### config.mk
export PLATFORM = ihp-sg13g2
export DESIGN_NAME = memory_arbiter
export DESIGN_NICKNAME = d
export VERILOG_FILES = /design/src/rtl/memory_arbiter.sv
export SDC_FILE = /design/constraint.sdc
export NUM_CORES = 1
export LEC_CHECK = 0
export ABC_CLOCK_PERIOD_IN_PS = 1350
export BUFFER_PORTS_ARGS = -buffer_cell sg13g2_buf_2
export CELL_PAD_IN_SITES_DETAIL_PLACEMENT = 0
export CELL_PAD_IN_SITES_GLOBAL_PLACEMENT = 2
export CORE_ASPECT_RATIO = 1.25
export CORE_MARGIN = 24
export CORE_UTILIZATION = 32
export CTS_CLUSTER_DIAMETER = 200
export DETAILED_ROUTE_END_ITERATION = 16
export PLACE_DENSITY = 0.93
export SLEW_MARGIN = 20
export SYNTH_ARGS = -nofsm -noshare
export SYNTH_HDL_FRONTEND = slang
export SYNTH_SLANG_ARGS = --single-unit
export TNS_END_PERCENT = 30
### constraint.sdc
create_clock -name CLK -period 1.35 [get_ports CLK]
set_input_delay 0.135 -clock CLK [delete_from_list [all_inputs] [get_ports CLK]]
set_output_delay 0.135 -clock CLK [all_outputs]
set_load 0.02 [all_outputs]
### src/rtl/memory_arbiter.sv
// memory_arbiter
//   Memory-side arbiter between the CPU request unit and a unified single-port
//   RAM. Instruction fetches and data reads/writes are serialised onto the RAM
//   port. Each one is acknowledged with a one-cycle ihit/dhit pulse, together
//   with the fetched instruction or the loaded data word.
//
//   Handshake: a requester raises imemREN / dmemREN / dmemWEN and holds it
//   until the matching hit pulse. A request is only sampled in IDLE. Once an
//   access starts, its address, store data and direction are held in registers
//   and the request inputs are ignored until the access finishes. On the RAM
//   side, the enables stay asserted until ram_rdy=1, which completes the
//   access in that cycle.
//
//   Optional feature (macro ARB_TIMEOUT_EN): a per-access wait counter ends
//   the access after TIMEOUT cycles without ram_rdy. The arbiter then returns
//   32'hBAD1BAD1 as the load data and sets the sticky err flag.
//
// Ports
//   CLK, nRST              clock (rising edge), asynchronous active-low reset
//   imemREN, imemaddr      instruction read request and address
//   dmemREN, dmemWEN       data read / write request (write wins if both)
//   dmemaddr, dmemstore    data address and write data
//   ihit, dhit             one-cycle completion pulses
//   imemload, dmemload     load data, valid while the matching hit is 1
//   ram_ren, ram_wen       RAM read / write enables
//   ram_addr, ram_store    RAM address and write data
//   ram_load, ram_rdy      RAM read data and access-complete strobe
//   err                    sticky timeout flag (ARB_TIMEOUT_EN only)
//   dbg_state              current FSM state for observation
module memory_arbiter #(
  parameter int ADDR_W  = 32,
  parameter int DATA_W  = 32,
  parameter int TIMEOUT = 64
) (
  input  logic              CLK,
  input  logic              nRST,
  input  logic              imemREN,
  input  logic [ADDR_W-1:0] imemaddr,
  input  logic              dmemREN,
  input  logic              dmemWEN,
  input  logic [ADDR_W-1:0] dmemaddr,
  input  logic [DATA_W-1:0] dmemstore,
  output logic              ihit,
  output logic              dhit,
  output logic [DATA_W-1:0] imemload,
  output logic [DATA_W-1:0] dmemload,
  output logic              ram_ren,
  output logic              ram_wen,
  output logic [ADDR_W-1:0] ram_addr,
  output logic [DATA_W-1:0] ram_store,
  input  logic [DATA_W-1:0] ram_load,
  input  logic              ram_rdy,
`ifdef ARB_TIMEOUT_EN
  output logic              err,
`endif
  output logic [2:0]        dbg_state
);

  typedef enum logic [2:0] {
    IDLE = 3'd0,
    DACC = 3'd1,
    IACC = 3'd2,
    DHIT = 3'd3,
    IHIT = 3'd4
  } state_t;

  state_t state;

  assign dbg_state = state;

`ifdef ARB_TIMEOUT_EN
  localparam int CW = $clog2(TIMEOUT + 1);
  localparam logic [DATA_W-1:0] BAD_LOAD = DATA_W'(32'hBAD1BAD1);
  logic [CW-1:0] wait_cnt;
`endif

  // The RAM-side outputs are registered. During an access, ram_addr,
  // ram_store and ram_wen are the latched request itself. They are cleared
  // in every cycle that is not an access cycle.
  always_ff @(posedge CLK or negedge nRST) begin
    if (!nRST) begin
      state     <= IDLE;
      ihit      <= 1'b0;
      dhit      <= 1'b0;
      imemload  <= '0;
      dmemload  <= '0;
      ram_ren   <= 1'b0;
      ram_wen   <= 1'b0;
      ram_addr  <= '0;
      ram_store <= '0;
`ifdef ARB_TIMEOUT_EN
      wait_cnt  <= '0;
      err       <= 1'b0;
`endif
    end else begin
      // Hit outputs are single-cycle pulses unless they are set again below.
      ihit <= 1'b0;
      dhit <= 1'b0;

      case (state)
        IDLE: begin
          if (dmemREN || dmemWEN) begin
            // Data is served before instructions. If both read and write
            // are requested, the access is a write.
            state     <= DACC;
            ram_wen   <= dmemWEN;
            ram_ren   <= ~dmemWEN;
            ram_addr  <= dmemaddr;
            ram_store <= dmemstore;
`ifdef ARB_TIMEOUT_EN
            wait_cnt  <= '0;
`endif
          end else if (imemREN) begin
            state     <= IACC;
            ram_ren   <= 1'b1;
            ram_wen   <= 1'b0;
            ram_addr  <= imemaddr;
            ram_store <= '0;
`ifdef ARB_TIMEOUT_EN
            wait_cnt  <= '0;
`endif
          end
        end

        DACC: begin
          if (ram_rdy) begin
            // On a write, dmemload keeps the last read value.
            if (!ram_wen) begin
              dmemload <= ram_load;
            end
            state     <= DHIT;
            dhit      <= 1'b1;
            ram_ren   <= 1'b0;
            ram_wen   <= 1'b0;
            ram_addr  <= '0;
            ram_store <= '0;
          end
`ifdef ARB_TIMEOUT_EN
          else if (wait_cnt == CW'(TIMEOUT - 1)) begin
            dmemload  <= BAD_LOAD;
            err       <= 1'b1;
            state     <= DHIT;
            dhit      <= 1'b1;
            ram_ren   <= 1'b0;
            ram_wen   <= 1'b0;
            ram_addr  <= '0;
            ram_store <= '0;
          end else begin
            wait_cnt <= wait_cnt + 1'b1;
          end
`endif
        end

        IACC: begin
          if (ram_rdy) begin
            imemload  <= ram_load;
            state     <= IHIT;
            ihit      <= 1'b1;
            ram_ren   <= 1'b0;
            ram_wen   <= 1'b0;
            ram_addr  <= '0;
            ram_store <= '0;
          end
`ifdef ARB_TIMEOUT_EN
          else if (wait_cnt == CW'(TIMEOUT - 1)) begin
            imemload  <= BAD_LOAD;
            err       <= 1'b1;
            state     <= IHIT;
            ihit      <= 1'b1;
            ram_ren   <= 1'b0;
            ram_wen   <= 1'b0;
            ram_addr  <= '0;
            ram_store <= '0;
          end else begin
            wait_cnt <= wait_cnt + 1'b1;
          end
`endif
        end

        // A request still held during the hit cycle is ignored here. It is
        // sampled again only after the return to IDLE.
        DHIT:    state <= IDLE;
        IHIT:    state <= IDLE;
        default: state <= IDLE;
      endcase
    end
  end

endmodule
==> results of run 1 <==
-- what timing repair did --
item                                   in CTS  in global routing
hold buffers                               67                  0
setup buffers                               0                  0
endpoints found under the hold margin      98                  0
resized for setup                           0                  0
-- worst reg2reg max path: stages (launching register included) --
cell and delay, ns:
dfrbpq_1 0.26, nor2b_1 0.14, and2_1 0.11, nor2b_2 0.19
buf_1 0.22, mux2_1 0.20
-- flip-flops by register name (all words and copies together) (netlist names) --
register   flops
ram_addr      32
dbg_state      3
dmemload      32
ram_ren        1
ram_wen        1
imemload      32
ram_store     32
ihit           1
dhit           1
-- path summary, 6_finish.rpt --
kind	startpoint	end	slack (ns)	cells past startpoint
worst max-delay path	dmemWEN	dbg_state[1]$_DFFE_PN0P_	0.07	7
min in group asynchronous	nRST	ram_addr[12]$_DFFE_PN0P_	0.16	2
max in group asynchronous	nRST	dmemload[28]$_DFFE_PN0P_	0.81	3
worst max register to register	dbg_state[0]$_DFFE_PN0P_	dmemload[8]$_DFFE_PN0P_	0.11	5
worst min register to register	ram_addr[27]$_DFFE_PN0P_	ram_addr[27]$_DFFE_PN0P_	0.28	2
worst min-delay path	dmemREN	dbg_state[0]$_DFFE_PN0P_	0.01	3
-- logic make-up after synthesis --
family | Yosys count
AO/OA/AOI/OAI | 68
multiplexers | 97
AND/OR/NAND/NOR | 78
XOR/XNOR | 1
buffers and inverters | 68
flip-flops | 135
-- placed cells by master (no fill, tap or decap) --
cell and instances:
buf_1 54, dfrbpq_1 135, inv_1 42, buf_16 16
and2_1 1, or3_1 1, nor3_1 3, or2_1 1
a22oi_1 34, nor2b_2 1, a21o_1 1, nor2b_1 3
buf_2 277, dlygate4sd3_1 67, o21ai_1 32, nor2_1 1
nor3_2 1, xor2_1 1, a21oi_1 1, nor4_2 1
nand2_1 64, mux2_1 97, buf_4 5, buf_8 38
nand3b_1 1
-- power by group --
group	total (uW)	switching, uW	internal [uW]
registers	8610	640	7970
clock network	4980	1460	3520
logic	5590	3110	2480
total	19200	5200	14000
-- cell usage after synthesis (3+ instances only) --
master	instances	area (sq um)
nand2_1	64	464
nor3_1	3	27.2
dfrbpq_1	135	6610
o21ai_1	32	290
buf_8	8	189
a22oi_1	34	369
buf_1	3	21.8
buf_2	8	72.6
mux2_1	97	1760
nor2b_1	3	27.2
inv_1	35	191
buf_4	13	189
-- cell type report --
type / instances / area [sq um] / share of cell area
multi-input combinational: 244 / 3080 / 0.197
inverter: 35 / 191 / 0.0122
clock buffer: 49 / 1500 / 0.0963
timing repair buffer: 408 / 4190 / 0.268
clock inverter: 7 / 38.1 / 0.00244
sequential: 135 / 6610 / 0.424
-- metrics by stage --
stage               instance area (sq um)  cells  hold WS, ns
global route                        15600    878       0.0185
finish                              15600    878       0.0133
CTS                                 15600    878     0.000207
floorplan                           10400    447        0.232
global placement                    13000    755        0.271
detailed placement                  13000    755        0.275
-- routing by layer --
metal   wire length [um]  part of all wire
Metal3             12900              0.44
Metal4               524             0.018
Metal5                 0                 0
Metal2             15900              0.54
==> impl_results.md, run 1 <==
* Root buf cell: buf_8
* CP Capture Type: flop
* Htree depth at 5
* Io pins at 269
* Worst-path clk slew at 0.02 ns
* Fin Setup TNS at 0 ns
* Metal3 usage at 0.118
* Sink Count at 135
* Final-layout fill cell count at 1,692
* First-pass GRT wire length at 42,600 um
* Crit path largest cell delay at 0.39 ns
* Nets at 1,007
* Total number of vias at 4,792
* Overall routing resource usage at 0.0745
* Total power at 19,200 uW
* Pre-antenna DRT Iters at 4
* Syn Std Cell Area at 0.0104 sq mm
* Top cell by count, worst path: dlygate4sd3_1
* Max-slew headroom at 0.900
* Fin Clk Skew at 0.00402 ns
* Total grt overflow at 0
* Vias per Instance at 5.46
* Synthesized flop and latch total at 135
* Yosys cell types at 24
* XOR/XNOR Fraction of Synth Area at 0.00140
* Critical Setup Path Class: in -> reg
* Tapcells at 0
* Final core occ at 0.494
* Metal2 Use GR at 0.187
* Die ar. at 0.0522 sq mm
* Simple-gate share of the synthesized area at 0.0597
* Largest net degree at the start of global routing at 17
* Drt wl/cell at 33.4 um
* CTS tree: done
* Status: complete, but fails checks
* CORE AREA at 0.0316 sq mm
* Clk Latency, worst-skew pair at 0.37 ns
* Actual slew at the worst max-slew pin at 0.251 ns
* Die height at 250 um
* Max-fanout violation count at 1
* Metal4 Use GR at 0.000252
* Final Hold Fails at 0
* # DRC at 0
* Synth Warn # at 1
* Post-Route WL at 29,300 um
* Post-synthesis sequential area ratio at 0.636
* Cell area power density at 1230 mW/mm^2
* Clock Path Buffers at 3
* Max Clk Rate at 0.783 GHz
* Antenna viol nets, final at 0
* Max Slew Vio Count at 0
* Row count at 52
* Initial antenna violation count at 0
* Main flop type after synthesis: dfrbpq_1
* Failing checks: fanout limit
* Hold Path Class: in -> reg
* Slowest cell on crit path: dlygate4sd3_1
* # setup viols final at 0
* Final period util at 0.946
* Number of diodes at 0
* Hpwl dp at 22,400 um
* Number of global-route vias before repair at 5,354
* Post-synthesis compound-gate area fraction at 0.0655
* CP arrival at 1.52 ns
* Worst path top cell family by delay: buffers and inverters
* # port buffers at 268
* Synth Net Count at 581
* Syn_area_per_cell at 23.3 sq um
* Largest family of logic cells by synthesized area: multiplexers
* Max Cap Violations at 0
* Syn Inst Count at 447
* Nature of the critical path startpoint: input pin
* Initial Utilization at 0.329
* Die Span X at 209 um
* Critical Path RT at 1.60 ns
* CTS Buf Count at 49
* Peak supply drop at 12.3 mV
* Grt peak-use layer: Metal2
* Final WS setup at 0.0735 ns
* Fin crit period at 1.28 ns
* RSZ-0062 raised after global routing: false
* Area grow syn2layout at 50.1%
* Crit path max fanout at 5
* Share of layout cells above drive strength 1 at 0.386
* Worst-path cell chain: dlygate4sd3_1 -> buf_2 -> nor2_1 -> buf_1 -> a21oi_1 -> nor3_1 -> dlygate4sd3_1
* Multiplexer share of the synthesized area at 0.169
* DP Worst Slack at 0.105 ns
* WP buf/inv at 4
* DRT iter0 DRCs at 268
* GPL Wtd Cong at 0.585
* Lkg Pwr at 1.16 uW
(Power assumes the default switching activity.)
==> run 2: changes to the inputs <==
- CORE_ASPECT_RATIO: 1.25 -> default
==> run 2 against run 1 <==
The flow still finishes with violations (fanout limit). Worst hold slack better by 0.028 ns. Register-to-register slack hardly changed. Critical endpoint is now ram_store[5]$_DFFE_PN0P_. Non-clock buffer count grew 2. Total power grew 0.96%. Worst setup slack improved by 0.032 ns. Core utilization down 0.44 points. Largest power group unchanged.
==> impl_results.md, run 2 (synthesis gave the netlist of run 1 again) <==
* Critical Path RT at 1.60 ns
* Clock Path Buffers at 3
* Slowest cell on crit path: dfrbpq_1
* RSZ-0062 raised after global routing: false
* Most frequent cells in the layout: 279 x buf_2, 135 x dfrbpq_1, 97 x mux2_1
* Post-Route WL at 30,000 um
* Die height at 228 um
* Total grt overflow at 0
* Peak supply drop at 15.2 mV
* Max Clk Rate at 0.804 GHz
* Die ar. at 0.0521 sq mm
* Area grow syn2layout at 50.6%
* Die Span X at 228 um
* Fin crit period at 1.24 ns
* Tapcells at 0
* Io pins at 269
* CP Capture Type: flop
* Crit path max fanout at 8
* Nets at 1,009
* Status: complete, but fails checks
* Number of global-route vias before repair at 5,321
* CORE AREA at 0.0320 sq mm
* Reg-to-Reg Start: dbg_state[0]$_DFFE_PN0P_
* Sink Count at 135
* Worst-path clk slew at 0.02 ns
* R2R depth at 8
* DP Area at 0.0130 sq mm
* Crit path to: ram_store[5]$_DFFE_PN0P_
* Vias per Instance at 5.49
* Design Area, Final at 0.0157 sq mm
* Worst hold start: dmemREN
* Most common cell after layout, fill and taps aside: buf_2
* Actual slew at the worst max-slew pin at 0.250 ns
* Row count at 47
* Worst-path cell chain: buf_1 -> xor2_1 -> a22oi_1 -> buf_8 -> buf_8 -> buf_1 -> a22oi_1 -> inv_1
* Crit path from: dbg_state[0]$_DFFE_PN0P_
* Max-fanout violation count at 1
* Root buf cell: buf_8
* Final period util at 0.922
* First-pass GRT wire length at 42,500 um
* Number of diodes at 0
* Initial antenna violation count at 0
* Nature of the critical path startpoint: flop
* Pre-antenna DRT Iters at 5
* WP buf/inv at 5
* Overall routing resource usage at 0.0755
* Failing checks: fanout limit
* DRT iter0 DRCs at 238
* Hpwl dp at 22,200 um
* Hold Path Class: in -> reg
* GPL Wtd Cong at 0.626
* Fin Setup TNS at 0 ns
* Total power at 19,400 uW
* Fin Clk Skew at 0.0161 ns
* Max Slew Vio Count at 0
* Max Cap Violations at 0
* Drt wl/cell at 34.1 um
* Htree depth at 5
* Clk Latency, worst-skew pair at 0.37 ns
* CTS tree: done
* Worst path top cell family by delay: buffers and inverters
* Antenna viol nets, final at 0
* # port buffers at 268
* Final Hold Fails at 0
* Crit path largest cell delay at 0.22 ns
* CTS Buf Count at 49
* R2r endpoint: ram_store[5]$_DFFE_PN0P_
* Share of layout cells above drive strength 1 at 0.389
* Worst reg-to-reg setup slack at 0.11 ns
* Lkg Pwr at 1.17 uW
* # setup viols final at 0
* Max-slew headroom at 0.900
* Total number of vias at 4,832
* Cell area power density at 1240 mW/mm^2
* Initial Utilization at 0.325
* # DRC at 0
* Critical Setup Path Class: reg -> reg
* Crit. path cell count at 8
* CP arrival at 1.49 ns
* Largest net degree at the start of global routing at 17
run 2: worst min-delay path, cell delays in order:
cell and delay (ns):
buf_2 0.07, nor3_1 0.04, nor3_1 0.08
run 2: where the power goes:
group | switching, uW | total, uW | internal (uW)
Clock | 1480 | 5010 | 3520
Combinational | 3190 | 5750 | 2560
Sequential | 633 | 8600 | 7970
Total | 5310 | 19400 | 14000
run 2: worst min-delay path by stage:
stage,slack [ns],depth (start not counted),to
5_1_grt,0.01,4,ram_addr[10]$_DFFE_PN0P_
3_5_place_dp,0.28,2,ram_addr[1]$_DFFE_PN0P_
4_1_cts,0.02,3,dbg_state[0]$_DFFE_PN0P_
2_1_floorplan,0.23,0,dbg_state[0]$_DFFE_PN0P_
6_report,0.04,3,dbg_state[0]$_DFFE_PN0P_
3_3_place_gp,0.27,2,ram_addr[8]$_DFFE_PN0P_
run 2: what timing repair did:
action	4_1_cts	5_1_grt
setup endpoints to repair	0	19
endpoints found under the hold margin	99	0
resized for setup	0	0
setup buffers	0	2
hold buffers	67	0
run 2: cell type report:
type / instances / area, sq um
fill: 1746 / 16300
sequential: 135 / 6610
timing repair buffer: 410 / 4230
multi-input combinational: 244 / 3080
clock buffer: 49 / 1500
inverter: 35 / 191
clock inverter: 7 / 38.1
run 2: through the flow:
stage,setup slack [ns],hold WS (ns),util,instances
floorplan,0.260,0.232,-,447
global placement,0.145,0.271,0.407,755
detailed placement,0.0719,0.276,0.407,755
CTS,0.0412,0.0220,0.489,878
global route,0.0206,0.0117,0.490,880
finish,0.105,0.0417,0.490,880
run 2: layer usage:
| layer | wire (um) | vias up | GRT usage | share of wire |
|---|---|---|---|---|
| Metal3 | 13100 | 64 | 0.119 | 0.44 |
| Metal2 | 16300 | 2267 | 0.187 | 0.54 |
| Metal4 | 623 | 2 | 0.00398 | 0.021 |
| Metal1 | - | 2499 | - | - |
| Metal5 | 28 | - | 0 | 0.00093 |
==> run 3: changes to the inputs <==
- BUFFER_PORTS_ARGS: -buffer_cell sg13g2_buf_2 -> -buffer_cell sg13g2_buf_4
- HOLD_SLACK_MARGIN: default -> 0.15
==> run 3 against run 2 <==
The flow still finishes with violations (fanout limit). Worst setup slack worse by 0.025 ns. Maximum frequency down 2.0%. Clock skew down 0.0017 ns. Combinational power up 17%. Cell count up 7.7%. Wire length up 7.5%. Via count up 7.3%. Design area up 16%. Clock power about the same. Worst hold slack better by 0.24 ns. Critical path type unchanged.
==> impl_results.md, run 3 (synthesis gave the netlist of run 1 again) <==
* # port buffers at 268
* Number of diodes at 0
* Peak supply drop at 21.4 mV
* Root buf cell: buf_8
* Max Clk Rate at 0.788 GHz
* Nature of the critical path startpoint: flop
* Critical Setup Path Class: reg -> reg
* Failing checks: fanout limit
* Fin crit period at 1.27 ns
* Nets at 1,077
* Max Slew Vio Count at 0
* Vias per Instance at 5.47
* Lkg Pwr at 1.08 uW
* Largest net degree at the start of global routing at 17
* Tapcells at 0
* Most common cell after layout, fill and taps aside: buf_4
* Clock Path Buffers at 3
* Pre-antenna DRT Iters at 5
* Final Hold Fails at 0
* Drt wl/cell at 34.0 um
* Reg power frac at 0.426
* Sw power at 5440 uW
* Die Span X at 228 um
* Crit path max fanout at 8
* Post-route insts no fill at 948
* CP arrival at 1.52 ns
* Clk Latency, worst-skew pair at 0.37 ns
* Die ar. at 0.0521 sq mm
* Overall routing resource usage at 0.0828
* Die height at 228 um
* Total grt overflow at 0
* Design Area, Final at 0.0182 sq mm
* Hold Path Class: reg -> reg
* Initial Utilization at 0.325
* Row count at 47
* CORE AREA at 0.0320 sq mm
* # setup viols final at 0
* DR WL Metal4 at 1010 um
* # DRC at 0
* Most frequent cells in the layout: 275 x buf_4, 135 x dfrbpq_1, 133 x dlygate4sd3_1
* Logic gate share of total power at 0.330
* Area grow syn2layout at 75.1%
* Switching Share at 0.266
* Io pins at 269
* Hpwl dp at 23,700 um
* Fin Clk Skew at 0.0144 ns
* Max-fanout violation count at 1
* Initial antenna violation count at 0
* Post-Route WL at 32,300 um
* Sink Count at 135
* Cell area power density at 1120 mW/mm^2
* Critical Path RT at 1.60 ns
* GPL Wtd Cong at 0.635
* Htree depth at 5
* Clk pwr share at 0.244
* Total number of vias at 5,186
* Status: complete, but fails checks
* Worst-path clk slew at 0.03 ns
* Final period util at 0.940
* First-pass GRT wire length at 47,200 um
* CP Capture Type: flop
* Wire length on Metal2 at 17,800 um
* Max-slew headroom at 0.903
* CTS tree: done
* Metal3 WL post-DR at 13,400 um
* Antenna viol nets, final at 0
* Placed cells at 756
* Share of layout cells above drive strength 1 at 0.365
* CTS Buf Count at 49
* Fin Hold WS at 0.285 ns
* Cell Int Power at 15,000 uW
* Max Cap Violations at 0
* DRT iter0 DRCs at 246
* DP Area at 0.0144 sq mm
* Number of global-route vias before repair at 5,677
* Actual slew at the worst max-slew pin at 0.244 ns
==> run 3: worst paths after layout <==
check	start	to	slack (ns)	depth (start not counted)
setup / recovery	dbg_state[1]$_DFFE_PN0P_	ram_store[4]$_DFFE_PN0P_	0.08	8
hold / removal	ram_addr[28]$_DFFE_PN0P_	ram_addr[28]$_DFFE_PN0P_	0.28	2
setup reg to reg	dbg_state[1]$_DFFE_PN0P_	ram_store[4]$_DFFE_PN0P_	0.08	8
hold reg to reg	ram_addr[28]$_DFFE_PN0P_	ram_addr[28]$_DFFE_PN0P_	0.28	2
max in group asynchronous	nRST	dmemload[9]$_DFFE_PN0P_	0.48	4
min in group asynchronous	nRST	ram_addr[2]$_DFFE_PN0P_	0.49	3
==> run 3: final cells by class <==
class	count	area, sq um
clock buffers	49	1500
clock inverters	7	38.1
fillers	1560	13800
inverters	35	191
multi-input cells	244	3080
flip-flops and latches	135	6610
repair buffers	478	6770
==> run 3: worst max-delay path: stages, from the launching register on <==
cell and delay (ns):
dfrbpq_1 0.24, nor3_2 0.16, buf_1 0.10, a22oi_1 0.09, buf_8 0.12, buf_8 0.08, buf_1 0.15, a22oi_1 0.16
inv_1 0.05
==> run 3: power groups by stage <==
stage | sequential (uW) | clock, uW | combinational [uW]
6_report | 8710 | 4990 | 6730
3_3_place_gp | 8670 | 0 | 6290
2_1_floorplan | 9500 | 0 | 2400
4_1_cts | 8710 | 5040 | 6690
3_5_place_dp | 8740 | 0 | 6410
5_1_grt | 8850 | 5270 | 7190
==> run 3: per-stage QoR <==
| step | worst slack, ns | power (uW) | utilization | TNS (ns) |
|---|---|---|---|---|
| after floorplan | 0.260 | 11900 | - | 0 |
| after global placement | 0.121 | 15000 | 0.452 | 0 |
| after detailed placement | 0.107 | 15200 | 0.452 | 0 |
| after CTS | 0.0178 | 20400 | 0.568 | 0 |
| after global routing | -0.00802 | 21300 | 0.569 | -0.00969 |
| final | 0.0805 | 20400 | 0.569 | 0 |
==> run 3: what timing repair did <==
| item | CTS | global route |
|---|---|---|
| endpoints found under the hold margin | 140 | 0 |
| setup endpoints to repair | 0 | 8 |
| hold buffers | 133 | 0 |
| gates resized for setup | 0 | 5 |
| setup buffers | 0 | 3 |
==> run 3: routing by layer <==
metal	vias to the layer above	global-route usage	share of wire
Metal5	-	0	0
Metal4	0	0.00314	0.031
Metal3	95	0.122	0.42
Metal2	2454	0.216	0.55
Metal1	2637	-	-
